[src/rtl/alu_operand_loader.sv]
// Operand-entry stage ahead of the ALU. Two raw push-buttons are synchronized
// and debounced into single-cycle press events; those events step a small FSM
// that captures operand A, operand B and the opcode from a shared switch bank.
//
// Button conditioner: 2-flop synchronizer, stability counter, and a
// single-cycle press pulse on each accepted 0->1 level change.
module alu_operand_loader_btn #(
    parameter int DEBOUNCE_CYCLES = 16
) (
    input  logic clk,
    input  logic rst_n,
    input  logic btn,
    output logic press
);
    localparam int CW = $clog2(DEBOUNCE_CYCLES + 1);
    localparam logic [CW-1:0] CNT_LAST = CW'(DEBOUNCE_CYCLES - 1);

    logic          sync_1;
    logic          sync_2;
    logic          level;
    logic [CW-1:0] cnt;

    // Synchronize, then accept a new level only after DEBOUNCE_CYCLES
    // consecutive cycles of disagreement; press fires with a rising accept.
    always_ff @(posedge clk or negedge rst_n) begin
        if (!rst_n) begin
            sync_1 <= 1'b0;
            sync_2 <= 1'b0;
            level  <= 1'b0;
            cnt    <= '0;
            press  <= 1'b0;
        end else begin
            sync_1 <= btn;
            sync_2 <= sync_1;
            press  <= 1'b0;
            if (sync_2 != level) begin
                if (cnt == CNT_LAST) begin
                    level <= sync_2;
                    cnt   <= '0;
                    press <= sync_2;
                end else begin
                    cnt <= cnt + 1'b1;
                end
            end else begin
                cnt <= '0;
            end
        end
    end
endmodule

// state   | meaning
// WAIT_A  | next load captures operand A
// WAIT_B  | next load captures operand B
// WAIT_OP | next load captures the opcode
// READY   | operands and opcode held for the ALU; next load starts over at A
module alu_operand_loader #(
    parameter int DATA_WIDTH      = 8,
    parameter int DEBOUNCE_CYCLES = 16
) (
    input  logic                  clk,
    input  logic                  rst_n,
    input  logic [DATA_WIDTH-1:0] sw_data,
    input  logic [2:0]            sw_opcode,
    input  logic                  btn_load,
    input  logic                  btn_clear,
    output logic [DATA_WIDTH-1:0] portA,
    output logic [DATA_WIDTH-1:0] portB,
    output logic [2:0]            opcode,
    output logic                  operands_valid,
    output logic                  exec_pulse,
    output logic [1:0]            load_state
);
    typedef enum logic [1:0] {
        WAIT_A  = 2'b00,
        WAIT_B  = 2'b01,
        WAIT_OP = 2'b10,
        READY   = 2'b11
    } state_t;

    state_t state_q;
    state_t state_next;
    logic   load_evt;
    logic   clear_evt;
    logic   cap_a;
    logic   cap_b;
    logic   cap_op;
    logic   clr;

    alu_operand_loader_btn #(.DEBOUNCE_CYCLES(DEBOUNCE_CYCLES)) u_btn_load (
        .clk   (clk),
        .rst_n (rst_n),
        .btn   (btn_load),
        .press (load_evt)
    );

    alu_operand_loader_btn #(.DEBOUNCE_CYCLES(DEBOUNCE_CYCLES)) u_btn_clear (
        .clk   (clk),
        .rst_n (rst_n),
        .btn   (btn_clear),
        .press (clear_evt)
    );

    // State register.
    always_ff @(posedge clk or negedge rst_n) begin
        if (!rst_n) begin
            state_q <= WAIT_A;
        end else begin
            state_q <= state_next;
        end
    end

    // Next state and capture strobes; clear overrides a simultaneous load.
    always_comb begin
        state_next = state_q;
        cap_a      = 1'b0;
        cap_b      = 1'b0;
        cap_op     = 1'b0;
        clr        = 1'b0;
        if (clear_evt) begin
            clr        = 1'b1;
            state_next = WAIT_A;
        end else if (load_evt) begin
            case (state_q)
                WAIT_A: begin
                    cap_a      = 1'b1;
                    state_next = WAIT_B;
                end
                WAIT_B: begin
                    cap_b      = 1'b1;
                    state_next = WAIT_OP;
                end
                WAIT_OP: begin
                    cap_op     = 1'b1;
                    state_next = READY;
                end
                default: begin
                    cap_a      = 1'b1;
                    state_next = WAIT_B;
                end
            endcase
        end
    end

    // Held operand registers and the one-cycle pulse on entry into READY.
    always_ff @(posedge clk or negedge rst_n) begin
        if (!rst_n) begin
            portA      <= '0;
            portB      <= '0;
            opcode     <= '0;
            exec_pulse <= 1'b0;
        end else begin
            exec_pulse <= (state_next == READY) && (state_q != READY);
            if (clr) begin
                portA  <= '0;
                portB  <= '0;
                opcode <= '0;
            end else begin
                if (cap_a)  portA  <= sw_data;
                if (cap_b)  portB  <= sw_data;
                if (cap_op) opcode <= sw_opcode;
            end
        end
    end

    assign operands_valid = (state_q == READY);
    assign load_state     = state_q;
endmodule

[config.mk]
export PLATFORM = asap7
export DESIGN_NAME = alu_operand_loader
export DESIGN_NICKNAME = d
export VERILOG_FILES = /design/src/rtl/alu_operand_loader.sv
export SDC_FILE = /design/constraint.sdc
export NUM_CORES = 1
export LEC_CHECK = 0
export BUFFER_PORTS_ARGS = -buffer_cell BUFx2_ASAP7_75t_R
export CAP_MARGIN = 10
export CORE_UTILIZATION = 33
export CORNER = BC
export CTS_BUF_LIST = BUFx4_ASAP7_75t_R BUFx8_ASAP7_75t_R BUFx16f_ASAP7_75t_R
export DETAILED_ROUTE_END_ITERATION = 10
export GPL_ROUTABILITY_DRIVEN = 0
export PLACE_DENSITY = 0.59
export SLEW_MARGIN = 0
export SYNTH_ARGS = -nofsm -noshare
export SYNTH_HDL_FRONTEND = slang
export SYNTH_SLANG_ARGS = --single-unit
[constraint.sdc]
# times in ps, capacitances in fF
create_clock -name clk -period 135 [get_ports clk]
set_input_delay 20.25 -clock clk [delete_from_list [all_inputs] [get_ports clk]]
set_output_delay 20.25 -clock clk [all_outputs]
set_load 2 [all_outputs]
After elaboration in Yosys (flattened, before gate mapping)
Index checks and enable logic that the tools add are counted.

operators by class
  reduce and logical (&&, ||, !) cells = 7
  eq/ne operators = 9
  multiplexer cells = 27
  add/sub/neg operators = 2

operators with widths
  operator             count
  $mux 8               4
  $mux 5               4
  $mux 1               14
  $add 5x1->5 const B  2
  $eq 5x4->1 const B   2
  $eq 2x2->1 const B   3
  $mux 3               2
  $reduce_bool 2->1    3
  $mux 2               2
  $pmux 2 s2           1
  $reduce_and 2->1     2
  $eq 2x1->1 const B   1
  $ne 1x1->1           2
  $ne 2x2->1 const B   1
  $reduce_or 2->1      1
  $logic_and 1x1->1    1

word-level totals
  register bits = 40
  logic and storage cells = 60
  input bits = 15
  output and inout port bits = 23

Depth between registers and ports, before layout
Gate-level depths: netlist of run 1.

  depth after elaboration = 7
  depth in mapped cells = 4
  mapped depth without buffers = 3

Modules after synthesis
A second synthesis of run 1 with hierarchy kept.

unflattened totals
  cells, all modules = 170
  area total of the unflattened synthesis = 26.798 um^2

modules (own cells, without submodules)
  module                  times used  sequential area each (um^2)  cells an instance  area an instance (um^2)
  alu_operand_loader      1           8.340                        110                16.096
  alu_operand_loader_btn  2           3.412                        30                 5.351

Worst setup path after synthesis of run 1
OpenSTA, ideal clock, no wires.

  kind = register -> register
  start point = register state_q[0], in the netlist load_state[0]
  end point = register portA[0]
  path buffers = 0
  clock period less this slack = 146.3 ps
  cell stages (with the launch flop) = 4
  data arrival time = 131.7 ps
  setup slack = -11.3 ps
  required time = 120.4 ps
  library setup time = 14.6 ps
  cell sequence = DFFASRHQNx1 XOR2x2 OA211x2 AO21x2

between the ends
  cells in the longest elaborated chain, start to end = 6
  elaborated cells on any way between the ends = 7
  those cells by class = 2 x eq/ne; 3 x mux; 2 x reduce/logical

ends and longest elaborated chain
  what                                      line  RTL
  from (decl)                               80    state_t state_q;
  from (signal assigned)                    108   state_q <= state_next;
  $eq 2x2->1 or $eq 2x1->1 (tied branches)  123   case (state_q)
  $reduce_or 2->1 (no source line) (*)      --
  $mux 1 (*)                                123
  $mux 1 (*)                                122   end else if (load_evt) begin
  $mux 1 (*)                                119   if (clear_evt) begin
  $reduce_bool 2->1 (no source line) (*)    --
  to (signal assigned)                      158   if (cap_a) portA <= sw_data;
  to (decl)                                 66    output logic [DATA_WIDTH-1:0] portA,

Mark *: on every way between the ends. The rest lies on a longest branch, timed or not.
A chain may end at the register's enable or synchronous reset.

Final worst setup path of run 1
  start point = register state_q[1], in the netlist load_state[1]
  end point = output port operands_valid

between the ends
  cells in the longest elaborated chain, start to end = 1

ends and longest elaborated chain
  what        line  RTL
  $eq 2x2->1  165   assign operands_valid = (state_q == READY);
  to (decl)   69    output logic operands_valid,

No other way between the ends.

==> flow_summary.yaml, run 1 <==
run_status:
  status: "finished, violations left"
  violations: "negative setup slack"
flow_run:
  drv_cap: 0
floorplanning:
  io_pins: 38
  die_area_sq_um: 119
  rows: 32
  core_area_sq_um: 76.5
  initial_core_util_pct: 34.1
  die_height_um: 10.9
  die_w_um: 10.9
clock_tree:
  cts_made_buffers: 5
  clock_latency_ps: 41
  cts_tree: "done"
  htree_levels: 2
  cts_root_buffer: "BUFx4"
  clk_pin_slew_worst_paths_ps: 18
  cts.sinks: 40
  clockBufferDepth: 2
yosys:
  ys_warn_count: 1
  ys.flop_type: "DFFASRHQNx1"
  synth_seq_cells: 40
  yosys.area.top_type: "DFFASRHQNx1"
  syn_area_sq_um: 26.1
  synth_most_common_cell: "DFFASRHQNx1"
  synth_comb_area_leader: "compound AO/OA/AOI/OAI gates"
  ys_types: 21
  synth_xor_xnor_area_share_pct: 3.69
  synth_fa_ha_area_share_pct: 0
  postSynthCellCount: 164
  synth_common_cells: "DFFASRHQNx1 (40), INVx1 (30), OA211x2 (20)"
  ys_seq_area_share_pct: 58.1
  ys_top_cells_by_area: "DFFASRHQNx1 (58%), OA211x2 (8.9%), AND2x2 (5.4%)"
  synthArstFlopShare_pct: 100
  synth_compound_area_share_pct: 16.5
  yosys.area_share.simple_pct: 14.2
  syn_avg_cell_area_sq_um: 0.159
  yosys.area.top_type_share_pct: 58.1
sta:
  rsz0062_at_grt: "yes"
  drv_slew: 0
  fin_setup_tns_ps: -163
  timing.fmax_ghz: 6.68
  hold_violations: 0
  fin_crit_ps: 150
  fin_crit_sh_pct: 111
  maxSlewHeadroom_pct: 85.5
  setup_viol_count_final: 23
  fin_skew_ps: 2.24
  hold_ws_ps: 8.98
  worstMarginPinSlew_ps: 46.4
  worst_slack_ps: -14.6
cells_and_area:
  finalNetCount: 299
  layout.cells.non_filler: 348
  final_core_util_pct: 48.2
  drive_gt1_share_pct: 50.4
  diodes: 0
  area_growth_pct: 41.3
  fin_area_sq_um: 36.9
route:
  drt-total-wl_um: 469
  drcViolationCount: 0
  route.vias.total: 1889
  wl_per_cell_um: 1.35
  drtIter0Drc: 52
  antenna_left: 0
  drtPass1Iterations: 2
  vias_per_cell: 5.43
place:
  place_area_sq_um: 33.6
  place_inst: 315
  dpl.hpwl_um: 342
  port_buffers: 37
  place_ws_ps: -5.14
setup_path:
  worst_setup_path_start_kind: "flip-flop"
  critPathRequiredTime_ps: 115
  critical_path_class: "flip-flop to output pin"
  path_delay_family: "flip-flops"
  critPathMaxFanout: 5
  worstPathArrival_ps: 129
  critPathCaptureType: "output pin"
  critical_path.slowest_cell: "DFFASRHQNx1"
  crit_path_max_incr_delay_ps: 48
  r2r_slack_ps: -14
  path_buf_inv: 2
  worstPathCellList: "BUFx6f, NOR2x2, BUFx3"
global_route:
  grt_max_degree: 22
  grt_pass1_wl_um: 779
  grt_usage_pct: 4.99
  grt_overflow: 0
  grt_pass1_vias: 1749
power:
  worst_ir_drop_vdd_uv: 6580
  leakage_nw: 20.9
  total_power_mw: 0.650
  pwr_density_cell_nw_per_um2: 17600
min_path:
  worstHoldPathType: "input pin to async pin"
-- placed cells by master (no fill, tap or decap), types with 6 or more instances in the layout --
| master | Yosys | final |
|---|---|---|
| AND2x2 | 16 | 16 |
| AND3x1 | 7 | 6 |
| AO21x1 | 8 | 8 |
| AO21x2 | 8 | 8 |
| BUFx2 | 4 | 51 |
| BUFx3 | 1 | 21 |
| BUFx6f | 1 | 6 |
| DFFASRHQNx1 | 40 | 40 |
| INVx1 | 30 | 29 |
| OA211x2 | 20 | 20 |
| TIEHIx1 | 1 | 40 |
-- power by group --
part | internal [mW] | total, mW | leakage (nW) | switching, mW
registers | 0.269 | 0.274 | 4.10 | 0.00442
logic | 0.0416 | 0.0811 | 16.1 | 0.0394
clock network | 0.155 | 0.295 | 0.685 | 0.140
total | 0.466 | 0.650 | 20.9 | 0.184
-- state kept, by name (all words and copies together) (netlist names), 2 cells and up --
signal           count
portA                8
load_state           2
opcode               3
u_btn_clear.cnt      5
u_btn_load.cnt       5
portB                8
-- layer usage --
| layer | vias up | GRT usage [%] | wire length [um] |
|---|---|---|---|
| M1 | 737 | - | - |
| M2 | 1023 | 11.3 | 189 |
| M3 | 105 | 9.52 | 229 |
| M4 | 24 | 1.84 | 32 |
| M5 | 0 | 1.77 | 18 |
| M6 | 0 | 0 | 0 |
| M7 | - | 0 | 0 |
-- logic make-up (layout without fill, tap and decap cells) --
| group | Yosys count | count (layout) |
|---|---|---|
| AOI/OAI and AO/OA | 40 | 40 |
| DFF | 40 | 40 |
| and+or+nand+nor | 40 | 40 |
| buffers and inverters | 37 | 117 |
| xor gates and xnor gates | 6 | 7 |
| other | 1 | 40 |
-- path summary, 6_finish.rpt --
| path | end | start | cells after the start |
|---|---|---|---|
| setup reg to reg | opcode[2] | load_state[1] | 5 |
| hold / removal | exec_pulse | rst_n | 4 |
| max in group asynchronous | portB[5] | rst_n | 4 |
| hold reg to reg | u_btn_load.sync_2 | u_btn_load.sync_1 | 1 |
| min in group clk | portB[3] | sw_data[3] | 3 |
| setup / recovery | operands_valid | load_state[1] | 3 |
-- final cells by class --
class,count,area (sq um)
Inverter,31,1.40
Sequential cell,40,15.2
Clock buffer,7,0.860
Multi-Input combinational cell,87,9.30
Fill cell,400,39.6
Tap cell,64,1.87
Tie cell,40,1.75
Timing Repair Buffer,79,6.55
-- worst min-delay path, stage by stage --
cell	delay (ps)
BUFx2	10
BUFx2	11
BUFx2	15
BUFx3	17
-- timing repair --
item	CTS	global route
pin swaps	16	3
endpoints found under the setup margin	21	24
setup buffers	7	3
hold endpoints to repair	24	0
resized for setup	9	2
hold buffers	17	0
cloned	1	0
(Power assumes the default switching activity.)
==> inputs of run 2 (changes only) <==
PLACE_DENSITY = 0.58   (was 0.59)
SYNTH_HIERARCHICAL = 1   (was default)
SYNTH_MINIMUM_KEEP_SIZE = 0   (was default)
==> flow_summary.yaml, run 2 <==
floorplanning:
  rows: 33
  die_height_um: 11.0
  initial_core_util_pct: 33.6
  die_w_um: 11.0
  io_pins: 38
  core_area_sq_um: 79.9
  die_area_sq_um: 121
clock_tree:
  htree_levels: 2
  cts_root_buffer: "BUFx4"
  clk_pin_slew_worst_paths_ps: 18
  cts_made_buffers: 5
  clockBufferDepth: 2
  clock_latency_ps: 42
  cts_tree: "done"
  cts.sinks: 40
global_route:
  grt_usage_pct: 5.37
  grt_pass1_vias: 1862
  grt_max_degree: 23
  grt_pass1_wl_um: 841
  grt_overflow: 0
route:
  vias_per_cell: 5.46
  drcViolationCount: 0
  route.vias.total: 1939
  drtIter0Drc: 29
  drt-total-wl_um: 520
  antenna_left: 0
  wl_per_cell_um: 1.46
  drtPass1Iterations: 3
yosys:
  syn_avg_cell_area_sq_um: 0.158
  yosys.area.top_type_share_pct: 56.6
  syn_area_sq_um: 26.8
  yosys.area.top_type: "DFFASRHQNx1"
  synth_most_common_cell: "DFFASRHQNx1"
  ys_top_cells_by_area: "DFFASRHQNx1 (57%), INVx1 (5.2%), OA211x2 (5.2%)"
  ys_warn_count: 34
  ys_types: 26
  ys.flop_type: "DFFASRHQNx1"
  synthArstFlopShare_pct: 100
  synth_seq_cells: 40
  ys_seq_area_share_pct: 56.6
  synth_common_cells: "DFFASRHQNx1 (40), INVx1 (32), OA211x2 (12)"
  postSynthCellCount: 170
power:
  power_switching_mw: 0.189
  clkPwrFrac_pct: 44.1
  swShare_pct: 30.4
  total_power_mw: 0.619
  leakage_nw: 22.4
  worst_ir_drop_vdd_uv: 5220
  power_frac_seq_pct: 44.4
  p_int_mw: 0.431
  pwr_density_cell_nw_per_um2: 16300
  power_frac_comb_pct: 11.5
min_path:
  worstHoldPathType: "input pin to flip-flop"
  holdCritStartpoint: "sw_data[7]"
flow_run:
  drv_cap: 0
run_status:
  violations: "negative setup slack"
  status: "finished, violations left"
cells_and_area:
  area_growth_pct: 41.7
  fillers: 425
  largestRegisters: "portA (8), portB (8)"
  diodes: 0
  final_core_util_pct: 47.5
  drive_gt1_share_pct: 46.7
  mostFrequentLayoutCells: "DFFASRHQNx1 (40), TIEHIx1 (40), BUFx2 (40), INVx1 (32), BUFx3 (31)"
  finalNetCount: 303
setup_path:
  critPathMaxFanout: 9
  crit_path_start: "load_state[0]"
  worst_setup_path_start_kind: "flip-flop"
  critPathCaptureType: "flip-flop"
  r2r-start: "load_state[0]"
  critical_path_class: "flip-flop to flip-flop"
  critPathRequiredTime_ps: 174
  worstPathArrival_ps: 198
sta:
  maxSlewHeadroom_pct: 84.9
  fin_crit_sh_pct: 118
  timing.fmax_ghz: 6.27
  worstMarginPinSlew_ps: 48.2
  worst_slack_ps: -24.4
  rsz0062_at_grt: "yes"
  drv_slew: 0
  setup_viol_count_final: 25
  hold_violations: 0
  fin_crit_ps: 159
  fin_skew_ps: 2.74
place:
  port_buffers: 37
  dpl.hpwl_um: 364
-- run 2: cell types whose count changed after synthesis, sizes merged, moves of 3 or more --
cell,previous run,this run
AND2,16,7
AND4,2,9
AO21,16,8
BUF,6,9
INV,31,34
NOR2,3,8
OA211,20,12
OR4,5,13
-- run 2: layout make-up --
type | count | area, sq um | share of cell area, %
well taps | 66 | 1.92 | 5.07
repair buffers | 82 | 7.35 | 19.4
clock buffers | 6 | 0.685 | 1.80
clock inverters | 2 | 0.117 | 0.307
inverters | 34 | 1.55 | 4.07
flip-flops and latches | 40 | 15.2 | 39.9
tie cells | 40 | 1.75 | 4.61
multi-input cells | 85 | 9.43 | 24.8
-- run 2: routing by layer --
metal  part of all wire [%]  global-route usage [%]  wire length [um]  vias to the layer above
M7                        0                       0                 0                        -
M6                        0                       0                 0                        0
M4                      8.7                    2.31                45                       18
M5                      3.1                    1.44                16                        0
M1                        -                       -                 -                      752
M3                       51                    11.0               264                       91
M2                       37                    11.4               193                     1078
-- run 2: worst paths after layout --
kind                                      to  slack (ps)  depth (start not counted)
min in group asynchronous         exec_pulse           8                          4
max in group asynchronous           portA[5]         100                          4
hold / removal                      portA[7]           3                          3
setup / recovery                    portB[7]         -24                          6
setup reg to reg                    portB[7]         -24                          6
hold reg to reg            u_btn_load/sync_2          31                          1
-- run 2: timing repair --
action | 4_1_cts | 5_1_grt
hold buffers | 10 | 0
gates resized for setup | 12 | 11
cloned | 1 | 0
setup endpoints to repair | 25 | 35
pin swaps | 3 | 5
endpoints found under the hold margin | 17 | 0
setup buffers | 6 | 11
-- run 2: cell families (layout without fill, tap and decap cells) --
logic type	count (synthesis)	in the layout	share of synthesized area [%]
compound gates	27	27	11.0
xor+xnor	5	6	3.05
buf+inv	43	124	9.09
flops	40	40	56.6
other cells	3	40	0.490
simple gates	52	52	19.8
-- run 2: critical path: stages (launching register included) --
cell	delay [ps]
DFFASRHQNx1	44
BUFx3	19
BUFx6f	13
BUFx3	14
BUFx12f	14
OR4x1	25
OA211x2	27
-- run 2: per-stage QoR --
stage	instance area (sq um)	TNS [ps]	setup slack, ps	instances	hold WS, ps
floorplan	28.4	-142	-8.22	207	3.35
global placement	34.1	-164	-15.9	320	21.3
detailed placement	34.1	-177	-16.8	320	21.4
CTS	36.7	-255	-23.6	345	2.17
global route	38.0	-429	-28.2	355	0.701
finish	38.0	-338	-24.4	355	2.51
-- run 2: power by group through the flow --
stage | Sequential (mW) | Combinational (mW) | Clock (mW)
final | 0.275 | 0.0715 | 0.273
after detailed placement | 0.283 | 0.0636 | 0
after global routing | 0.275 | 0.0761 | 0.292
after floorplan | 0.285 | 0.0289 | 0
after global placement | 0.283 | 0.0635 | 0
after CTS | 0.275 | 0.0701 | 0.278
==> inputs of run 3 (changes only) <==
BUFFER_PORTS_ARGS = -buffer_cell BUFx4_ASAP7_75t_R   (was -buffer_cell BUFx2_ASAP7_75t_R)
PLACE_DENSITY = 0.61   (was 0.58)
==> flow_summary.yaml, run 3 (synthesis gave the netlist of run 2 again) <==
clock_tree:
  htree_levels: 2
  cts_root_buffer: "BUFx4"
  cts_made_buffers: 5
  clock_latency_ps: 42
  clockBufferDepth: 2
  clk_pin_slew_worst_paths_ps: 18
  cts_tree: "done"
  cts.sinks: 40
route:
  drtIter0Drc: 53
  antenna_left: 0
  wl_per_cell_um: 1.47
  vias_per_cell: 5.60
  route.vias.total: 2012
  drt-total-wl_um: 528
  drcViolationCount: 0
  drtPass1Iterations: 2
power:
  pwr_density_cell_nw_per_um2: 15600
  p_int_mw: 0.432
  power_frac_seq_pct: 44.4
  leakage_nw: 25.1
  swShare_pct: 30.3
  worst_ir_drop_vdd_uv: 5360
  power_frac_comb_pct: 11.6
  clkPwrFrac_pct: 44.0
  power_switching_mw: 0.188
sta:
  setup_viol_count_final: 27
  maxSlewHeadroom_pct: 76.0
  hold_violations: 0
  fin_skew_ps: 3.16
  fin_crit_ps: 159
  drv_slew: 0
  timing.fmax_ghz: 6.30
  fin_crit_sh_pct: 118
  rsz0062_at_grt: "yes"
  worst_slack_ps: -23.7
  fin_setup_tns_ps: -378
  worstMarginPinSlew_ps: 76.8
place:
  dpl.hpwl_um: 362
  place_ws_ps: -9.58
  place_area_sq_um: 34.7
  port_buffers: 37
floorplanning:
  die_w_um: 11.0
  die_area_sq_um: 121
  io_pins: 38
  core_area_sq_um: 79.9
  initial_core_util_pct: 33.6
  rows: 33
  die_height_um: 11.0
cells_and_area:
  fin_area_sq_um: 39.7
  drive_gt1_share_pct: 47.4
  largestRegisters: "portA (8), portB (8)"
  mostFrequentLayoutCells: "DFFASRHQNx1 (40), TIEHIx1 (40), INVx1 (31), BUFx3 (30), BUFx4 (25)"
  finalNetCount: 307
  diodes: 0
  area_growth_pct: 48.2
run_status:
  violations: "negative setup slack"
  status: "finished, violations left"
setup_path:
  worst_setup_path_start_kind: "flip-flop"
  critPathCaptureType: "output pin"
  path_buf_inv: 3
  path_delay_family: "buffers and inverters"
  critical_path_class: "flip-flop to output pin"
  crit_path_max_incr_delay_ps: 44
  critPathRequiredTime_ps: 115
  crit_top_cell: "BUFx6f"
  critical_path.slowest_cell: "DFFASRHQNx1"
  worstPathArrival_ps: 138
  worstPathCellList: "BUFx3, BUFx6f, NOR2x2, BUFx6f"
  r2r_slack_ps: -19
  critPathMaxFanout: 3
global_route:
  grt_usage_pct: 5.61
  use_m2_pct: 11.3
  grt_pass1_wl_um: 881
  grt_max_degree: 41
  grt_overflow: 0
  grt_pass1_vias: 1942
  grt-busiest-layer: "M3"
  m4_usage_pct: 2.08
  use_m3_pct: 12.4
min_path:
  worstHoldPathType: "input pin to flip-flop"
flow_run:
  drv_cap: 0
-- run 3: cell types whose count changed in the layout (fill, tap and decap cells not counted), moves of 4 or more --
cell	before	now
BUFx4	5	25
BUFx4f	0	14
BUFx2	40	7
BUFx6f	10	14
-- run 3: worst paths after layout --
check | from | cells after the start | end
max in group asynchronous | rst_n | 3 | u_btn_clear/cnt[0]
min in group asynchronous | rst_n | 3 | portB[4]
min reg2reg | u_btn_clear/sync_1 | 1 | u_btn_clear/sync_2
max | load_state[1] | 4 | operands_valid
min | btn_clear | 3 | u_btn_clear/sync_1
max reg2reg | load_state[1] | 5 | portA[4]
-- run 3: per-layer routing --
layer / routed length, um / vias to the layer above
M6: 0 / 0
M1: - / 763
M5: 13 / 0
M7: 0 / -
M2: 197 / 1135
M3: 285 / 95
M4: 32 / 19
-- run 3: cell type report --
cell class,instances,area [sq um]
tie cells,40,1.75
clock buffers,6,0.685
well taps,66,1.92
flip-flops and latches,40,15.2
multi-input cells,86,9.62
clock inverters,2,0.117
repair buffers,85,8.85
fillers,414,40.2
inverters,34,1.59
-- run 3: worst reg2reg max path: stages, from the launching register on --
cell and delay [ps]:
DFFASRHQNx1 44, BUFx3 16, BUFx3 15, XNOR2x1 25
NAND2x2 20, OA211x2 23
-- run 3: what timing repair did --
| item | in CTS | in global routing |
|---|---|---|
| setup endpoints to repair | 34 | 42 |
| pin swaps | 8 | 6 |
| gates resized for setup | 26 | 16 |
| setup buffers | 14 | 10 |
| hold buffers | 5 | 2 |
| endpoints found under the hold margin | 42 | 2 |
| cloned | 3 | 0 |
-- run 3: through the flow --
stage | total power, mW | hold WS, ps | std cells | utilization, %
floorplan | 0.314 | 3.35 | 207 | -
global placement | 0.349 | 26.5 | 317 | 43.5
detailed placement | 0.349 | 26.5 | 317 | 43.5
CTS | 0.627 | 1.70 | 347 | 47.8
global route | 0.643 | 2.78 | 359 | 49.7
finish | 0.620 | 5.60 | 359 | 49.7
-- run 3: power groups by stage --
stage               clock network (mW)  logic [mW]  registers [mW]
floorplan                            0      0.0289           0.285
global route                     0.292      0.0762           0.275
CTS                              0.281      0.0707           0.275
global placement                     0      0.0660           0.283
finish                           0.273      0.0722           0.275
detailed placement                   0      0.0663           0.283
